[src/rtl/scoreboard_pkg.sv]
// scoreboard_pkg: widths, limits and score-op decoding shared by the
// score, binary-to-decimal and display stages of the scoreboard path.
package scoreboard_pkg;
   localparam int SCORE_W           = 8;
   localparam int MAX_SCORE_DEFAULT = 99;
   localparam int DB_CNT_W          = 20;

   typedef enum logic [1:0] {OP_HOLD, OP_INC, OP_DEC, OP_CLR} score_op_e;

   // clear dominates; opposing inc/dec cancel out
   function automatic score_op_e decode_op(input logic inc, input logic dec, input logic clr);
      return clr ? OP_CLR : (inc && !dec) ? OP_INC : (dec && !inc) ? OP_DEC : OP_HOLD;
   endfunction
endpackage

[src/rtl/btn_debounce.sv]
// btn_debounce: 2-FF synchroniser, stable-level debouncer and rising-edge
// pulse for one raw asynchronous push button.
module btn_debounce
   import scoreboard_pkg::*;
#(
   parameter int DEBOUNCE_CYCLES = 50000
) (
   input  logic clk_i,
   input  logic rst_i,
   input  logic btn_i,
   output logic level_o,
   output logic rise_o
);
   logic [1:0]          sync;
   logic [DB_CNT_W-1:0] cnt;
   logic                db;
   logic                db_q;

   // the level is only accepted after DEBOUNCE_CYCLES consecutive differing samples
   always_ff @(posedge clk_i or posedge rst_i) begin
      if (rst_i) begin
         sync <= '0;
         cnt  <= '0;
         db   <= 1'b0;
         db_q <= 1'b0;
      end else begin
         sync <= {sync[0], btn_i};
         db_q <= db;
         if (sync[1] == db) cnt <= '0;
         else if (cnt == DB_CNT_W'(DEBOUNCE_CYCLES - 1)) begin
            db  <= sync[1];
            cnt <= '0;
         end else cnt <= cnt + 1'b1;
      end
   end

   assign level_o = db;
   assign rise_o  = db & ~db_q;
endmodule

[src/rtl/score_counter.sv]
// score_counter: debounced inc/dec/clear buttons driving a saturating
// 0..MAX_SCORE score with a one-cycle pulse on every actual change.
module score_counter
   import scoreboard_pkg::*;
#(
   parameter int DEBOUNCE_CYCLES = 50000,
   parameter int MAX_SCORE       = MAX_SCORE_DEFAULT
) (
   input  logic               clk_i,
   input  logic               rst_i,
   input  logic               inc_btn_i,
   input  logic               dec_btn_i,
   input  logic               clr_btn_i,
   output logic [SCORE_W-1:0] score_o,
   output logic               changed_o
);
   logic               inc_ev;
   logic               dec_ev;
   logic               clr_ev;
   score_op_e          op;
   logic [SCORE_W-1:0] next_score;

   btn_debounce #(.DEBOUNCE_CYCLES(DEBOUNCE_CYCLES)) u_inc (
      .clk_i(clk_i), .rst_i(rst_i), .btn_i(inc_btn_i), .level_o(), .rise_o(inc_ev)
   );
   btn_debounce #(.DEBOUNCE_CYCLES(DEBOUNCE_CYCLES)) u_dec (
      .clk_i(clk_i), .rst_i(rst_i), .btn_i(dec_btn_i), .level_o(), .rise_o(dec_ev)
   );
   btn_debounce #(.DEBOUNCE_CYCLES(DEBOUNCE_CYCLES)) u_clr (
      .clk_i(clk_i), .rst_i(rst_i), .btn_i(clr_btn_i), .level_o(), .rise_o(clr_ev)
   );

   // limits are checked before stepping, so 8-bit arithmetic never wraps
   always_comb begin
      op         = decode_op(inc_ev, dec_ev, clr_ev);
      next_score = op == OP_CLR ? '0 :
                   (op == OP_INC && score_o < SCORE_W'(MAX_SCORE)) ? score_o + 1'b1 :
                   (op == OP_DEC && score_o != '0) ? score_o - 1'b1 : score_o;
   end

   always_ff @(posedge clk_i or posedge rst_i) begin
      if (rst_i) begin
         score_o   <= '0;
         changed_o <= 1'b0;
      end else begin
         score_o   <= next_score;
         changed_o <= next_score != score_o;
      end
   end
endmodule

[config.mk]
export PLATFORM = ihp-sg13g2
export DESIGN_NAME = score_counter
export DESIGN_NICKNAME = d
export VERILOG_FILES = /design/src/rtl/scoreboard_pkg.sv /design/src/rtl/btn_debounce.sv /design/src/rtl/score_counter.sv
export SDC_FILE = /design/constraint.sdc
export NUM_CORES = 1
export LEC_CHECK = 0
export BUFFER_PORTS_ARGS = -buffer_cell sg13g2_buf_2
export CORE_MARGIN = 20
export CORE_UTILIZATION = 45
export DETAILED_ROUTE_END_ITERATION = 12
export GPL_TIMING_DRIVEN = 1
export PLACE_DENSITY = 0.66
export SYNTH_ARGS = -nofsm -noshare
export SYNTH_HDL_FRONTEND = slang
export SYNTH_HIERARCHICAL = 1
export SYNTH_SLANG_ARGS = --single-unit
export TNS_END_PERCENT = 100
[constraint.sdc]
create_clock -name clk_i -period 1.1 [get_ports clk_i]
set_input_delay 0.22 -clock clk_i [delete_from_list [all_inputs] [get_ports clk_i]]
set_output_delay 0.22 -clock clk_i [all_outputs]
set_load 0.05 [all_outputs]
; Word-level counts from Yosys, hierarchy flattened
; Cells that the tools add are included.
[classes]
magnitude_cmp = 1
n_eq_ne = 10
n_reduce_logical = 10
n_bitwise = 9
addsub = 5
mux = 12
[ops]
columns = operator, count
row1 = $mux W20, 6
row2 = $add A20 B1 Y20 const B, 3
row3 = $eq A20 B16 Y1 const B, 3
row4 = $mux W8, 3
row5 = $add A8 B1 Y8 const B, 1
row6 = $lt A8 B7 Y1 const B, 1
row7 = $ne A8 B8 Y1, 1
row8 = $reduce_bool A8 Y1, 1
row9 = $sub A8 B1 Y8 const B, 1
row10 = $mux W2, 3
row11 = $not A1 Y1, 6
row12 = $reduce_and A2 Y1, 3
row13 = $eq A2 B2 Y1 const B, 2
row14 = $logic_and A1 B1 Y1, 4
row15 = $and A1 B1 Y1, 3
row16 = $eq A1 B1 Y1, 3
row17 = $eq A2 B1 Y1 const B, 1
row18 = $logic_not A1 Y1, 2
[totals]
reg_bits = 81
out_inout_bits = 9
elab_cells = 61

; Logic depth before layout (Yosys ltp)
; Gate-level depths: netlist of the first run.
[depth]
word_depth = 13
mapped_depth = 6
mapped_depth_nobuf = 6

; Hierarchy
; Netlist of the first run, hierarchy kept.
[modules_own_cells]
columns = mod, area_per_inst_um2, cells_each, n_inst
row1 = btn_debounce, 2090.2, 115, 3
row2 = score_counter, 1084.9, 70, 1

; Least setup slack after synthesis of the first run
; Ideal clock, no wire load.
[synth_path]
path_kind = reg2reg
start = register score_o[7]
end = register score_o[5]
period_less_slack_ns = 1.157
setup_time_ns = 0.122
slack_ns = -0.057
n_path_buf = 0
path_stages_with_launch = 6
t_arrival_ns = 1.035
cell_sequence = dfrbpq_1 or2_1 nor4_2 a22oi_1 a21oi_1 mux2_1
[synth_via]
elab_chain_cells = 5
word_cells_on_any_way = 7
[synth_rtl]
columns = element, line
row1 = start: declaration, score_counter.sv:14  ; output logic [SCORE_W-1:0] score_o,
row2 = start signal: assignment, score_counter.sv:46  ; score_o <= next_score;
row3 = "parallel branches: the longest is 3 deep, another holds $lt A8 B7 Y1", --
row4 = $mux W8 (*), score_counter.sv:37  ; (op == OP_INC && score_o < SCORE_W'(MAX_SCORE)) ? score_o + 1'b1 :
row5 = $mux W8 (*), score_counter.sv:36  ; next_score = op == OP_CLR ? '0 :
row6 = net next_score[5], score_counter.sv:21  ; logic [SCORE_W-1:0] next_score;
; Mark *: on every way through the listed nets, which the timed path passes.
; A chain may end at the register's enable or synchronous reset.

; Final worst setup path of the first run
[layout_path]
start = register u_dec.db (netlist: u_dec/level_o)
end = register score_o[6]
[layout_via]
elab_chain_cells = 10
word_cells_on_any_way = 15
[layout_rtl]
columns = element, line
row1 = start: declaration, btn_debounce.sv:16  ; logic db;
row2 = start signal: assignment, btn_debounce.sv:31  ; db <= sync[1];
row3 = $and A1 B1 Y1 (*), btn_debounce.sv:38  ; assign rise_o = db & ~db_q;
row4 = net dec_ev, score_counter.sv:18  ; logic dec_ev;
row5 = $logic_and A1 B1 Y1 or $logic_not A1 Y1 (tied branches), scoreboard_pkg.sv:12  ; return clr ? OP_CLR : (inc && !dec) ? OP_INC : (dec && !inc) ? OP_DEC : OP_HOLD;
row6 = $mux W2 or $logic_and A1 B1 Y1 (tied branches), scoreboard_pkg.sv:12
row7 = $mux W2 (*) (2 in series), scoreboard_pkg.sv:12
row8 = $eq A2 B2 Y1, score_counter.sv:38  ; (op == OP_DEC && score_o != '0) ? score_o - 1'b1 : score_o;
row9 = $logic_and A1 B1 Y1, score_counter.sv:38
row10 = $mux W8, score_counter.sv:38
row11 = $mux W8, score_counter.sv:37
row12 = $mux W8 (*), score_counter.sv:36
row13 = net next_score[6], score_counter.sv:21
; The timed path passes the listed nets; every way through them passes the cells marked *.

==> results of run 1 <==
## kinds of logic after synthesis
family                    after synthesis
muxes                                   8
DFF                                    81
AOI/OAI and AO/OA                      39
and+or+nand+nor                       203
buffers and inverters                  35
xor gates and xnor gates               49
## flip-flops by register name, summed over array words and instances, names as in the netlist, 2 cells and up
register	cells
u_inc/sync	2
u_inc/cnt	20
u_dec/sync	2
u_dec/cnt	20
u_clr/cnt	20
u_clr/sync	2
score_o	8
## power groups by stage
stage / Combinational (uW) / Clock (uW) / Sequential, uW
floorplan: 70.5 / 0 / 4070
global placement: 144 / 0 / 4060
detailed placement: 147 / 0 / 4070
CTS: 154 / 1980 / 4020
global route: 175 / 2090 / 4030
finish: 156 / 1930 / 4030
## path summary, 6_finish.rpt
path / from / to / cells after the start
max: u_dec/level_o / score_o[6] / 6
min reg2reg: u_inc/sync[0] / u_inc/sync[1] / 0
max reg2reg: u_dec/level_o / score_o[6] / 6
max in group asynchronous: rst_i / u_clr/cnt[0] / 3
min: rst_i / changed_o / 2
min in group clk_i: u_inc/sync[0] / u_inc/sync[1] / 0
## layout make-up
type,count,area (um2)
repair buffers,110,963
flip-flops and latches,81,4010
inverters,28,152
multi-input cells,299,3250
clock inverters,15,81.6
clock buffers,17,392
fillers,841,7080
## per-layer routing
layer	wire length, um	up-vias	part of all wire (%)
Metal1	-	1753	-
Metal2	6420	1486	55
Metal3	4840	59	42
Metal4	310	2	2.7
Metal5	1	-	0.0086
## placed cells by master, fill, tap and decap left out, types with 15 or more instances in the layout
cell type,Yosys,final
nand3_1,19,19
nand4_1,21,21
nor2_1,71,64
inv_1,28,43
buf_1,4,69
xnor2_1,34,34
o21ai_1,15,15
buf_2,0,32
dfrbpq_1,81,59
a21oi_1,18,15
dfrbpq_2,0,22
nand2_1,18,18
buf_8,0,20
xor2_1,15,15
## cell usage after synthesis (all sizes together) (8+ instances only)
| cell | number | area (um2) |
|---|---|---|
| nand4 | 21 | 229 |
| o21ai | 15 | 136 |
| nor2 | 72 | 526 |
| mux2 | 8 | 145 |
| xnor2 | 34 | 494 |
| nor4 | 15 | 229 |
| nand3 | 19 | 172 |
| inv | 28 | 152 |
| nand2 | 18 | 131 |
| nand2b | 11 | 111 |
| a21oi | 18 | 163 |
| nor3 | 10 | 90.7 |
| xor2 | 15 | 218 |
| dfrbpq | 81 | 3970 |
| or4 | 9 | 131 |
## metrics by stage
step / instances / utilization (%) / setup TNS (ns)
6_report: 550 / 55.6 / -0.0370
5_1_grt: 550 / 55.6 / -1.03
4_1_cts: 528 / 53.5 / 0
3_5_place_dp: 491 / 50.1 / -0.000853
3_3_place_gp: 491 / 50.1 / 0
2_1_floorplan: 415 / - / 0
## timing repair
action	in CTS	in global routing
hold buffers	3	0
endpoints found under the setup margin	2	43
gates resized for setup	1	50
setup buffers	2	22
endpoints found under the hold margin	3	0
pin swaps	1	44
==> out/results.txt, run 1 <==
# rows: 33
Worst slack at placement: -0.000853 ns
Yosys reg bits: 81
Worst Setup End Kind: flip-flop
Io pins: 14
Complex-gate fraction of the synthesized area: 5.06%
XOR/XNOR Fraction of Synth Area: 9.67%
Ratio of cells with drive above 1 in the final layout: 18.9%
Synth Flop Type: dfrbpq_1
Vias in the first global route: 3,338
Max VDD drop: 5830 uV
Clock skew: 0.00455 ns
WP data arrival: 1.31 ns
Num CTS Buffers: 17
Final Hold Fails: 0
Wire per inst: 21.0 um
Initial antenna violation count: 0
Die Width: 168 um
Metal4 Usage GRT: 0%
Crit path buffers/inverters: 0
Final Slew Violations: 0
Mapped cell area: 0.00736 mm2
RSZ-0062 raised after global routing: yes
Initial Util: 46.2%
First DRT Iteration DRCs: 171
NetSw: 897 uW
Failing checks: max-fanout violations, negative setup slack
Power, Total: 6110 uW
Power Density: 690 mW/mm2
Finish-stage setup viols: 3
Slowest cell on the critical path: dfrbpq_1
Status: finished with violations
Core ar.: 0.0159 mm2
Hold_ws: 0.124 ns
Crit path max fanout: 3
Ant. Diodes: 0
Worst path max stage delay: 0.17 ns
Routability Congestion: 0.474
Worst EP required: 1.29 ns
Largest net degree at the start of global routing: 17
Top Usage Layer GRT: Metal2
Overall routing resource usage: 5.61%
Cell chain of the critical path: nor2b_2 > or2_1 > nor4_2 > a22oi_1 > nand2b_1 > a221oi_1
Dpl cell area: 0.00797 mm2
Clk root buf: buf_4
Main combinational cell family by area after synthesis: simple AND/OR/NAND/NOR gates
Flop pwr share: 65.9%
Vias per std cell: 6.00
IO buf count: 13
Post-route DRC: 0
Worst-Skew Late Latency: 0.33 ns
Clock sink count: 81
Sequential area share after synthesis: 53.9%
Maximum clock rate: 0.892 GHz
DIE AREA: 0.0282 mm2
Post-Syn Area per Cell: 17.7 um2
DRT Pass-1 Iters: 4
Via Count: 3,300
Kind of cell adding the most delay to the critical path: simple AND/OR/NAND/NOR gates
Final worst slack: -0.0210 ns
Total gr overflow: 0
Final period util: 102%
First-pass GRT wire length: 18.8 mm
Leak pwr: 0.493 uW
Internal power: 5210 uW
Dpl hpwl: 7.92 mm
Clock share of power: 31.5%
Fin area: 0.00885 mm2
Max_cap viols: 0
Metal3 Use GR: 8.58%
Post-route ant nets: 0
Post-synthesis simple-gate area fraction: 26.3%
Die Ht: 168 um
Final net count: 542
R2r setup slk: -0.02 ns
Syn nets: 420
CTS tree: done
Synth cell types: 31
CTS Buffer Depth: 2
Sw Share: 14.7%
Post-Route WL: 11.6 mm
Worst Tran Pin Value: 0.280 ns
Max-fanout violation count: 1
Clock-pin slew on the worst setup and hold paths: 0.03 ns
Metal2 usage: 14.6%
Max H-tree Level: 4
Cells after synthesis: 415
Post-synthesis mux area share: 1.97%
CP startpoint kind: flip-flop
CP Class: flip-flop to flip-flop
Comb pwr share: 2.6%
Time the worst path needs with I/O delays and setup: 1.12 ns
Rel. slew slack: 88.8%
Ys Warns: 6
TAP cells: 0
Area grow syn2layout: 20.3%
Min-delay worst type: input port to asynchronous set/reset pin
Power figures use the tool's default switching activity.
==> run 2: changes to the inputs <==
--- a/config.mk
+++ b/config.mk
@@ -7,10 +7,10 @@
 export LEC_CHECK = 0
 export BUFFER_PORTS_ARGS = -buffer_cell sg13g2_buf_2
 export CORE_MARGIN = 20
-export CORE_UTILIZATION = 45
+export CORE_UTILIZATION = 50
 export DETAILED_ROUTE_END_ITERATION = 12
 export GPL_TIMING_DRIVEN = 1
-export PLACE_DENSITY = 0.66
+export PLACE_DENSITY = 0.72
 export SYNTH_ARGS = -nofsm -noshare
 export SYNTH_HDL_FRONTEND = slang
 export SYNTH_HIERARCHICAL = 1
==> run 2 against run 1 <==
The run ends with max-fanout violations unresolved. Total power about the same. Clock-buffer cell count unchanged. Hold slack improved by 0.0069 ns. Combinational power fell by 4%. Design area fell by 2.3%. Die area is 7.7% lower. Worst setup slack better by 0.025 ns. Maximum frequency rose by 2.3%. Largest cell class unchanged. Highest routed layer is now Metal4.
==> out/results.txt, run 2 (synthesis gave the netlist of run 1 again) <==
Total gr overflow: 0 (unchanged)
CTS Buffer Depth: 2 (unchanged)
Clock share of power: 31.7% (+0.2 points)
Internal power: 5210 uW (-0.13%)
Final net count: 528 (-2.6%)
Wire per inst: 21.1 um (+0.17%)
Vias in the first global route: 3,275 (-1.9%)
# rows: 31 (-6.1%)
R2R depth: 5 (-1)
DRT Pass-1 Iters: 4 (unchanged)
IO buf count: 13 (unchanged)
Clock-pin slew on the worst setup and hold paths: 0.04 ns (about the same)
Max_cap viols: 0 (unchanged)
Worst EP required: 1.32 ns (+0.03 ns)
Final period util: 99.6% (-2.3 points)
Max VDD drop: 19,700 uV (+240%)
Maximum clock rate: 0.912 GHz (+2.3%)
Sw Share: 14.8% (+0.14 points)
Hold_ws: 0.131 ns (+0.00689 ns)
Clock sink count: 81 (unchanged)
Final Hold Fails: 0 (unchanged)
R2r setup slk: 0.004 ns (+0.03 ns)
DR WL Metal3: 4.73 mm (-2.3%)
Finish-stage setup viols: 0 (-3)
Routability Congestion: 0.475 (+0.11%)
Sequential Area: 0.00399 mm2 (-0.54%)
Detail Route Metal4 WL: 292 um (-5.8%)
Post-route DRC: 0 (unchanged)
WP data arrival: 1.32 ns (about the same)
Area grow syn2layout: 17.5%
Time the worst path needs with I/O delays and setup: 1.10 ns (-0.0250 ns)
Post-route ant nets: 0 (unchanged)
Rel. slew slack: 89.0% (+0.15 points)
Combined area of the multi-input logic cells: 0.00323 mm2 (-0.78%)
Fill count: 735 (-13%)
CP startpoint: u_inc/cnt[7]
Num CTS Buffers: 17 (unchanged)
Failing checks: max-fanout violations
Wl on Metal2: 6.27 mm (-2.3%)
TAP cells: 0 (unchanged)
Worst slack at placement: 0.0260 ns (+0.0268 ns)
Initial antenna violation count: 0 (unchanged)
First DRT Iteration DRCs: 131 (-23%)
Crit path max fanout: 5 (+2)
DR top layer: Metal4
NetSw: 905 uW (+0.97%)
Leak pwr: 0.389 uW (-21%)
Die Width: 161 um (-3.9%)
First-pass GRT wire length: 18.7 mm (-0.42%)
Post-Route WL: 11.3 mm (-2.4%)
Final Slew Violations: 0 (unchanged)
Commonest non-fill, non-tap cells in the layout: dfrbpq_1 (71), nor2_1 (69), buf_1 (63), inv_1 (43), xnor2_1 (34)
Most common cell after layout, fill and taps aside: dfrbpq_1
Top Registers: u_clr/cnt (20), u_dec/cnt (20), u_inc/cnt (20)
Vias per std cell: 6.04 (+0.65%)
Status: finished with violations
Dpl hpwl: 8.07 mm (+2.0%)
Ant. Diodes: 0 (unchanged)
Initial Util: 51.9% (+5.7 points)
Final worst slack: 0.00403 ns (+0.0250 ns)
Via Count: 3,237 (-1.9%)
R2R Path Start: u_inc/cnt[7]
Io pins: 14 (unchanged)
Overall routing resource usage: 6.09% (+0.49 points)
CP Class: flip-flop to flip-flop
Ratio of cells with drive above 1 in the final layout: 14.4% (-4.5 points)
Max H-tree Level: 4 (unchanged)
CTS tree: done
Worst Setup End Kind: flip-flop
CP startpoint kind: flip-flop
Reg-to-reg endpoint: u_inc/cnt[17]
Largest net degree at the start of global routing: 17 (unchanged)
Flop pwr share: 65.8% (about the same)
DIE AREA: 0.0260 mm2 (-7.7%)
RSZ-0062 raised after global routing: yes
Max-fanout violation count: 1 (unchanged)
Comb pwr share: 2.4% (-0.2 points)
Worst-Skew Late Latency: 0.34 ns (about the same)
Die Ht: 161 um (-3.9%)
Min-delay worst type: input port to asynchronous set/reset pin
Clk root buf: buf_4
Worst Tran Pin Value: 0.276 ns (-0.00374 ns)
Power Density: 707 mW/mm2 (+2.4%)
Clock skew: 0.0128 ns (+0.00822 ns)
Core ar.: 0.0142 mm2 (-11%)
-- run 2: changes by cell type in the layout (fill, tap and decap cells not counted), moves of 5 or more --
cell      previous run  this run
dfrbpq_1            59        71
buf_1               69        63
buf_2               32        27
dfrbpq_2            22        10
nor2_2               8         3
nor2_1              64        69
-- run 2: through the flow --
stage / util (%) / TNS, ns / instance area (um2) / cells / total power [uW]
final: 61.0 / 0 / 8640 / 536 / 6110
after detailed placement: 55.8 / 0 / 7910 / 488 / 4210
after floorplan: - / 0 / 7360 / 415 / 4140
after CTS: 59.5 / 0 / 8430 / 523 / 6140
after global routing: 61.0 / -0.786 / 8640 / 536 / 6280
after global placement: 55.8 / 0 / 7910 / 488 / 4200
-- run 2: how the worst max path moves through the flow --
| stage | cells after the start | slack, ns | to |
|---|---|---|---|
| 3_3_place_gp | 6 | 0.05 | u_clr/cnt[4] |
| 2_1_floorplan | 5 | 0.008 | score_o[5] |
| 6_report | 5 | 0.004 | u_inc/cnt[17] |
| 3_5_place_dp | 5 | 0.03 | u_inc/cnt[16] |
| 5_1_grt | 5 | -0.07 | u_inc/cnt[16] |
| 4_1_cts | 5 | 0.01 | u_inc/cnt[16] |
-- run 2: area by class of cell --
class,instances,area share (%)
inverter,28,1.76
multi-input combinational,299,37.3
clock inverter,15,0.945
timing repair buffer,96,9.30
clock buffer,17,4.53
sequential,81,46.1
-- run 2: worst max-delay path, cell delays in order (launching register included) --
cell and delay, ns:
dfrbpq_1 0.22, nand3_1 0.18, or4_1 0.33, buf_1 0.10
o21ai_1 0.08, a21oi_1 0.07
-- run 2: per-layer routing --
metal | GRT usage [%] | up-vias
Metal1 | - | 1732
Metal2 | 15.8 | 1436
Metal3 | 9.36 | 69
Metal4 | 0.0175 | 0
Metal5 | 0 | -
-- run 2: power groups by stage --
stage | clock, uW | combinational, uW | sequential (uW)
2_1_floorplan | 0 | 70.5 | 4070
3_3_place_gp | 0 | 136 | 4060
3_5_place_dp | 0 | 140 | 4070
4_1_cts | 1980 | 148 | 4020
5_1_grt | 2090 | 168 | 4020
6_report | 1940 | 149 | 4020
-- run 2: what timing repair did --
| action | CTS | global route |
|---|---|---|
| setup buffers | 0 | 13 |
| setup endpoints to repair | 0 | 43 |
| resized for setup | 0 | 26 |
| hold buffers | 3 | 0 |
| endpoints found under the hold margin | 3 | 0 |
==> run 3: changes to the inputs <==
--- a/config.mk
+++ b/config.mk
@@ -11,6 +11,7 @@
 export DETAILED_ROUTE_END_ITERATION = 12
 export GPL_TIMING_DRIVEN = 1
 export PLACE_DENSITY = 0.72
+export REMOVE_ABC_BUFFERS = 1
 export SYNTH_ARGS = -nofsm -noshare
 export SYNTH_HDL_FRONTEND = slang
 export SYNTH_HIERARCHICAL = 1
==> run 3 against run 2 <==
The flow finishes with violations (max-fanout violations, negative setup slack). Combinational power increased by 4%. Worst setup slack got worse by 0.031 ns. Maximum frequency down 2.8%. Core utilization is 1.2 points higher. Clock-buffer cell count unchanged. Non-clock buffer count grew 13. Clock skew fell by 0.0058 ns. Wire length increased by 3.0%. Cell count up 2.4%. Clock power about the same. Via count is 2.3% higher.
==> out/results.txt, run 3 (synthesis gave the netlist of run 1 again) <==
Max-fanout violation count: 1 (unchanged)
Crit path max fanout: 3 (-2)
Clock skew: 0.00699 ns (-0.00578 ns)
Via Count: 3,312 (+2.3%)
Clock sink count: 81 (unchanged)
Post-Route WL: 11.6 mm (+3.0%)
Hold_ws: 0.119 ns (-0.0121 ns)
Placed cells: 494 (+1.2%)
Ratio of cells with drive above 1 in the final layout: 16.4% (+2.0 points)
CTS Buffer Depth: 2 (unchanged)
Failing checks: max-fanout violations, negative setup slack
Finish-stage setup viols: 3 (+3)
Internal power: 5210 uW (about the same)
Total negative slack: -0.0588 ns (-0.0588 ns)
Comb pwr share: 2.5% (about the same)
Max VDD drop: 8030 uV (-59%)
Initial antenna violation count: 0 (unchanged)
Die Ht: 161 um (unchanged)
Worst-Skew Late Latency: 0.34 ns (about the same)
First-pass GRT wire length: 18.7 mm (-0.15%)
IO buf count: 13 (unchanged)
Flop pwr share: 66.0% (+0.2 points)
Core ar.: 0.0142 mm2 (unchanged)
Non-Filler Instances: 549 (+2.4%)
First DRT Iteration DRCs: 165 (+26%)
Vias per std cell: 6.03 (-0.11%)
Top Registers: u_clr/cnt (20), u_dec/cnt (20), u_inc/cnt (20)
Power Density: 693 mW/mm2 (-2.0%)
Clk root buf: buf_4
Post-route DRC: 0 (unchanged)
Final net count: 541 (+2.5%)
# rows: 31 (unchanged)
Io pins: 14 (unchanged)
Worst Setup End Kind: flip-flop
Most common cell after layout, fill and taps aside: buf_1
Worst slack at placement: -0.0265 ns (-0.0525 ns)
Max_cap viols: 0 (unchanged)
NetSw: 891 uW (-1.5%)
Leak pwr: 0.382 uW (-1.8%)
Clock share of power: 31.5% (-0.2 points)
DIE AREA: 0.0260 mm2 (unchanged)
Wire per inst: 21.2 um (+0.55%)
Routability Congestion: 0.468 (-1.3%)
Final Slew Violations: 0 (unchanged)
Slowest cell on the critical path: dfrbpq_1
Rel. slew slack: 88.2% (-0.77 points)
Worst path max stage delay: 0.18 ns (-0.15 ns)
Final period util: 102% (+2.8 points)
TAP cells: 0 (unchanged)
Num CTS Buffers: 17 (unchanged)
Vias in the first global route: 3,287 (+0.37%)
Maximum clock rate: 0.887 GHz (-2.8%)
Total gr overflow: 0 (unchanged)
Clock-pin slew on the worst setup and hold paths: 0.03 ns (about the same)
DRT Pass-1 Iters: 4 (unchanged)
Status: finished with violations
Dpl cell area: 0.00798 mm2 (+0.89%)
Post-route ant nets: 0 (unchanged)
Final Hold Fails: 0 (unchanged)
Dpl hpwl: 8.08 mm (+0.11%)
CTS tree: done
Fill count: 718 (-2.3%)
Ant. Diodes: 0 (unchanged)
Time the worst path needs with I/O delays and setup: 1.13 ns (+0.0310 ns)
Area grow syn2layout: 19.8%
Min-delay worst type: input port to asynchronous set/reset pin
Sw Share: 14.6% (-0.20 points)
WP data arrival: 1.34 ns (+0.02 ns)
Cell chain of the critical path: nor2b_2 > buf_2 > nor4_2 > buf_1 > buf_1 > nand3b_1 > a21o_1 > a21oi_1
Worst Tran Pin Value: 0.296 ns (+0.0193 ns)
Worst EP required: 1.31 ns (about the same)
RSZ-0062 raised after global routing: yes
Commonest non-fill, non-tap cells in the layout: buf_1 (70), dfrbpq_1 (69), nor2_1 (65), inv_1 (43), xnor2_1 (34)
Fin area: 0.00881 mm2 (+1.9%)
Initial Util: 51.9% (unchanged)
Largest net degree at the start of global routing: 17 (unchanged)
Die Width: 161 um (unchanged)
Max H-tree Level: 4 (unchanged)
CP Class: flip-flop to flip-flop
CP most frequent cell: buf_1
Overall routing resource usage: 6.09% (unchanged)
CP startpoint kind: flip-flop
Final worst slack: -0.0270 ns (-0.0310 ns)
run 3: power groups by stage:
stage / clock network, uW / registers, uW / logic (uW)
2_1_floorplan: 0 / 4070 / 69.1
3_3_place_gp: 0 / 4060 / 142
3_5_place_dp: 0 / 4060 / 147
4_1_cts: 1970 / 4020 / 154
5_1_grt: 2080 / 4020 / 173
6_report: 1920 / 4020 / 155
run 3: routing by layer:
layer | part of all wire [%] | vias to the layer above | track usage, % | routed length [um]
Metal5 | 0 | - | 0 | 0
Metal4 | 2.8 | 0 | 0.0526 | 328
Metal3 | 41 | 62 | 9.39 | 4790
Metal2 | 56 | 1506 | 15.7 | 6510
Metal1 | - | 1744 | - | -
run 3: path summary, 6_finish.rpt:
check | startpoint | end | slack [ns] | depth (start not counted)
worst min-delay path | rst_i | score_o[3] | 0.12 | 2
max in group asynchronous | rst_i | u_dec/cnt[17] | 0.59 | 4
worst min register to register | u_clr/sync[0] | u_clr/sync[1] | 0.19 | 0
min in group clk_i | u_clr/sync[0] | u_clr/sync[1] | 0.19 | 0
worst max-delay path | u_clr/level_o | score_o[3] | -0.03 | 8
worst max register to register | u_clr/level_o | score_o[3] | -0.03 | 8
run 3: cell type report:
cell class                 instances  area, um2  share of cell area, %
multi-input combinational        299       3240                   36.8
inverter                          28        152                   1.73
clock buffer                      17        392                   4.45
sequential                        81       3990                   45.3
timing repair buffer             109        949                   10.8
clock inverter                    15       81.6                  0.927
run 3: per-stage QoR:
step | total power, uW | utilization [%]
4_1_cts | 6150 | 60.2
6_report | 6100 | 62.1
5_1_grt | 6280 | 62.1
3_5_place_dp | 4210 | 56.3
2_1_floorplan | 4140 | -
3_3_place_gp | 4210 | 56.3
run 3: repair_timing:
item / CTS / global route
resized for setup: 6 / 35
hold buffers: 3 / 0
setup buffers: 2 / 19
endpoints found under the hold margin: 3 / 0
endpoints found under the setup margin: 6 / 39
pin swaps: 3 / 38
run 3: worst max-delay path, delay by kind of cell (launching register included):
kind                   cells  cell delay [ns]
AOI/OAI and AO/OA          2             0.19
buffers and inverters      3             0.28
DFF                        1             0.18
and+or+nand+nor            3             0.37
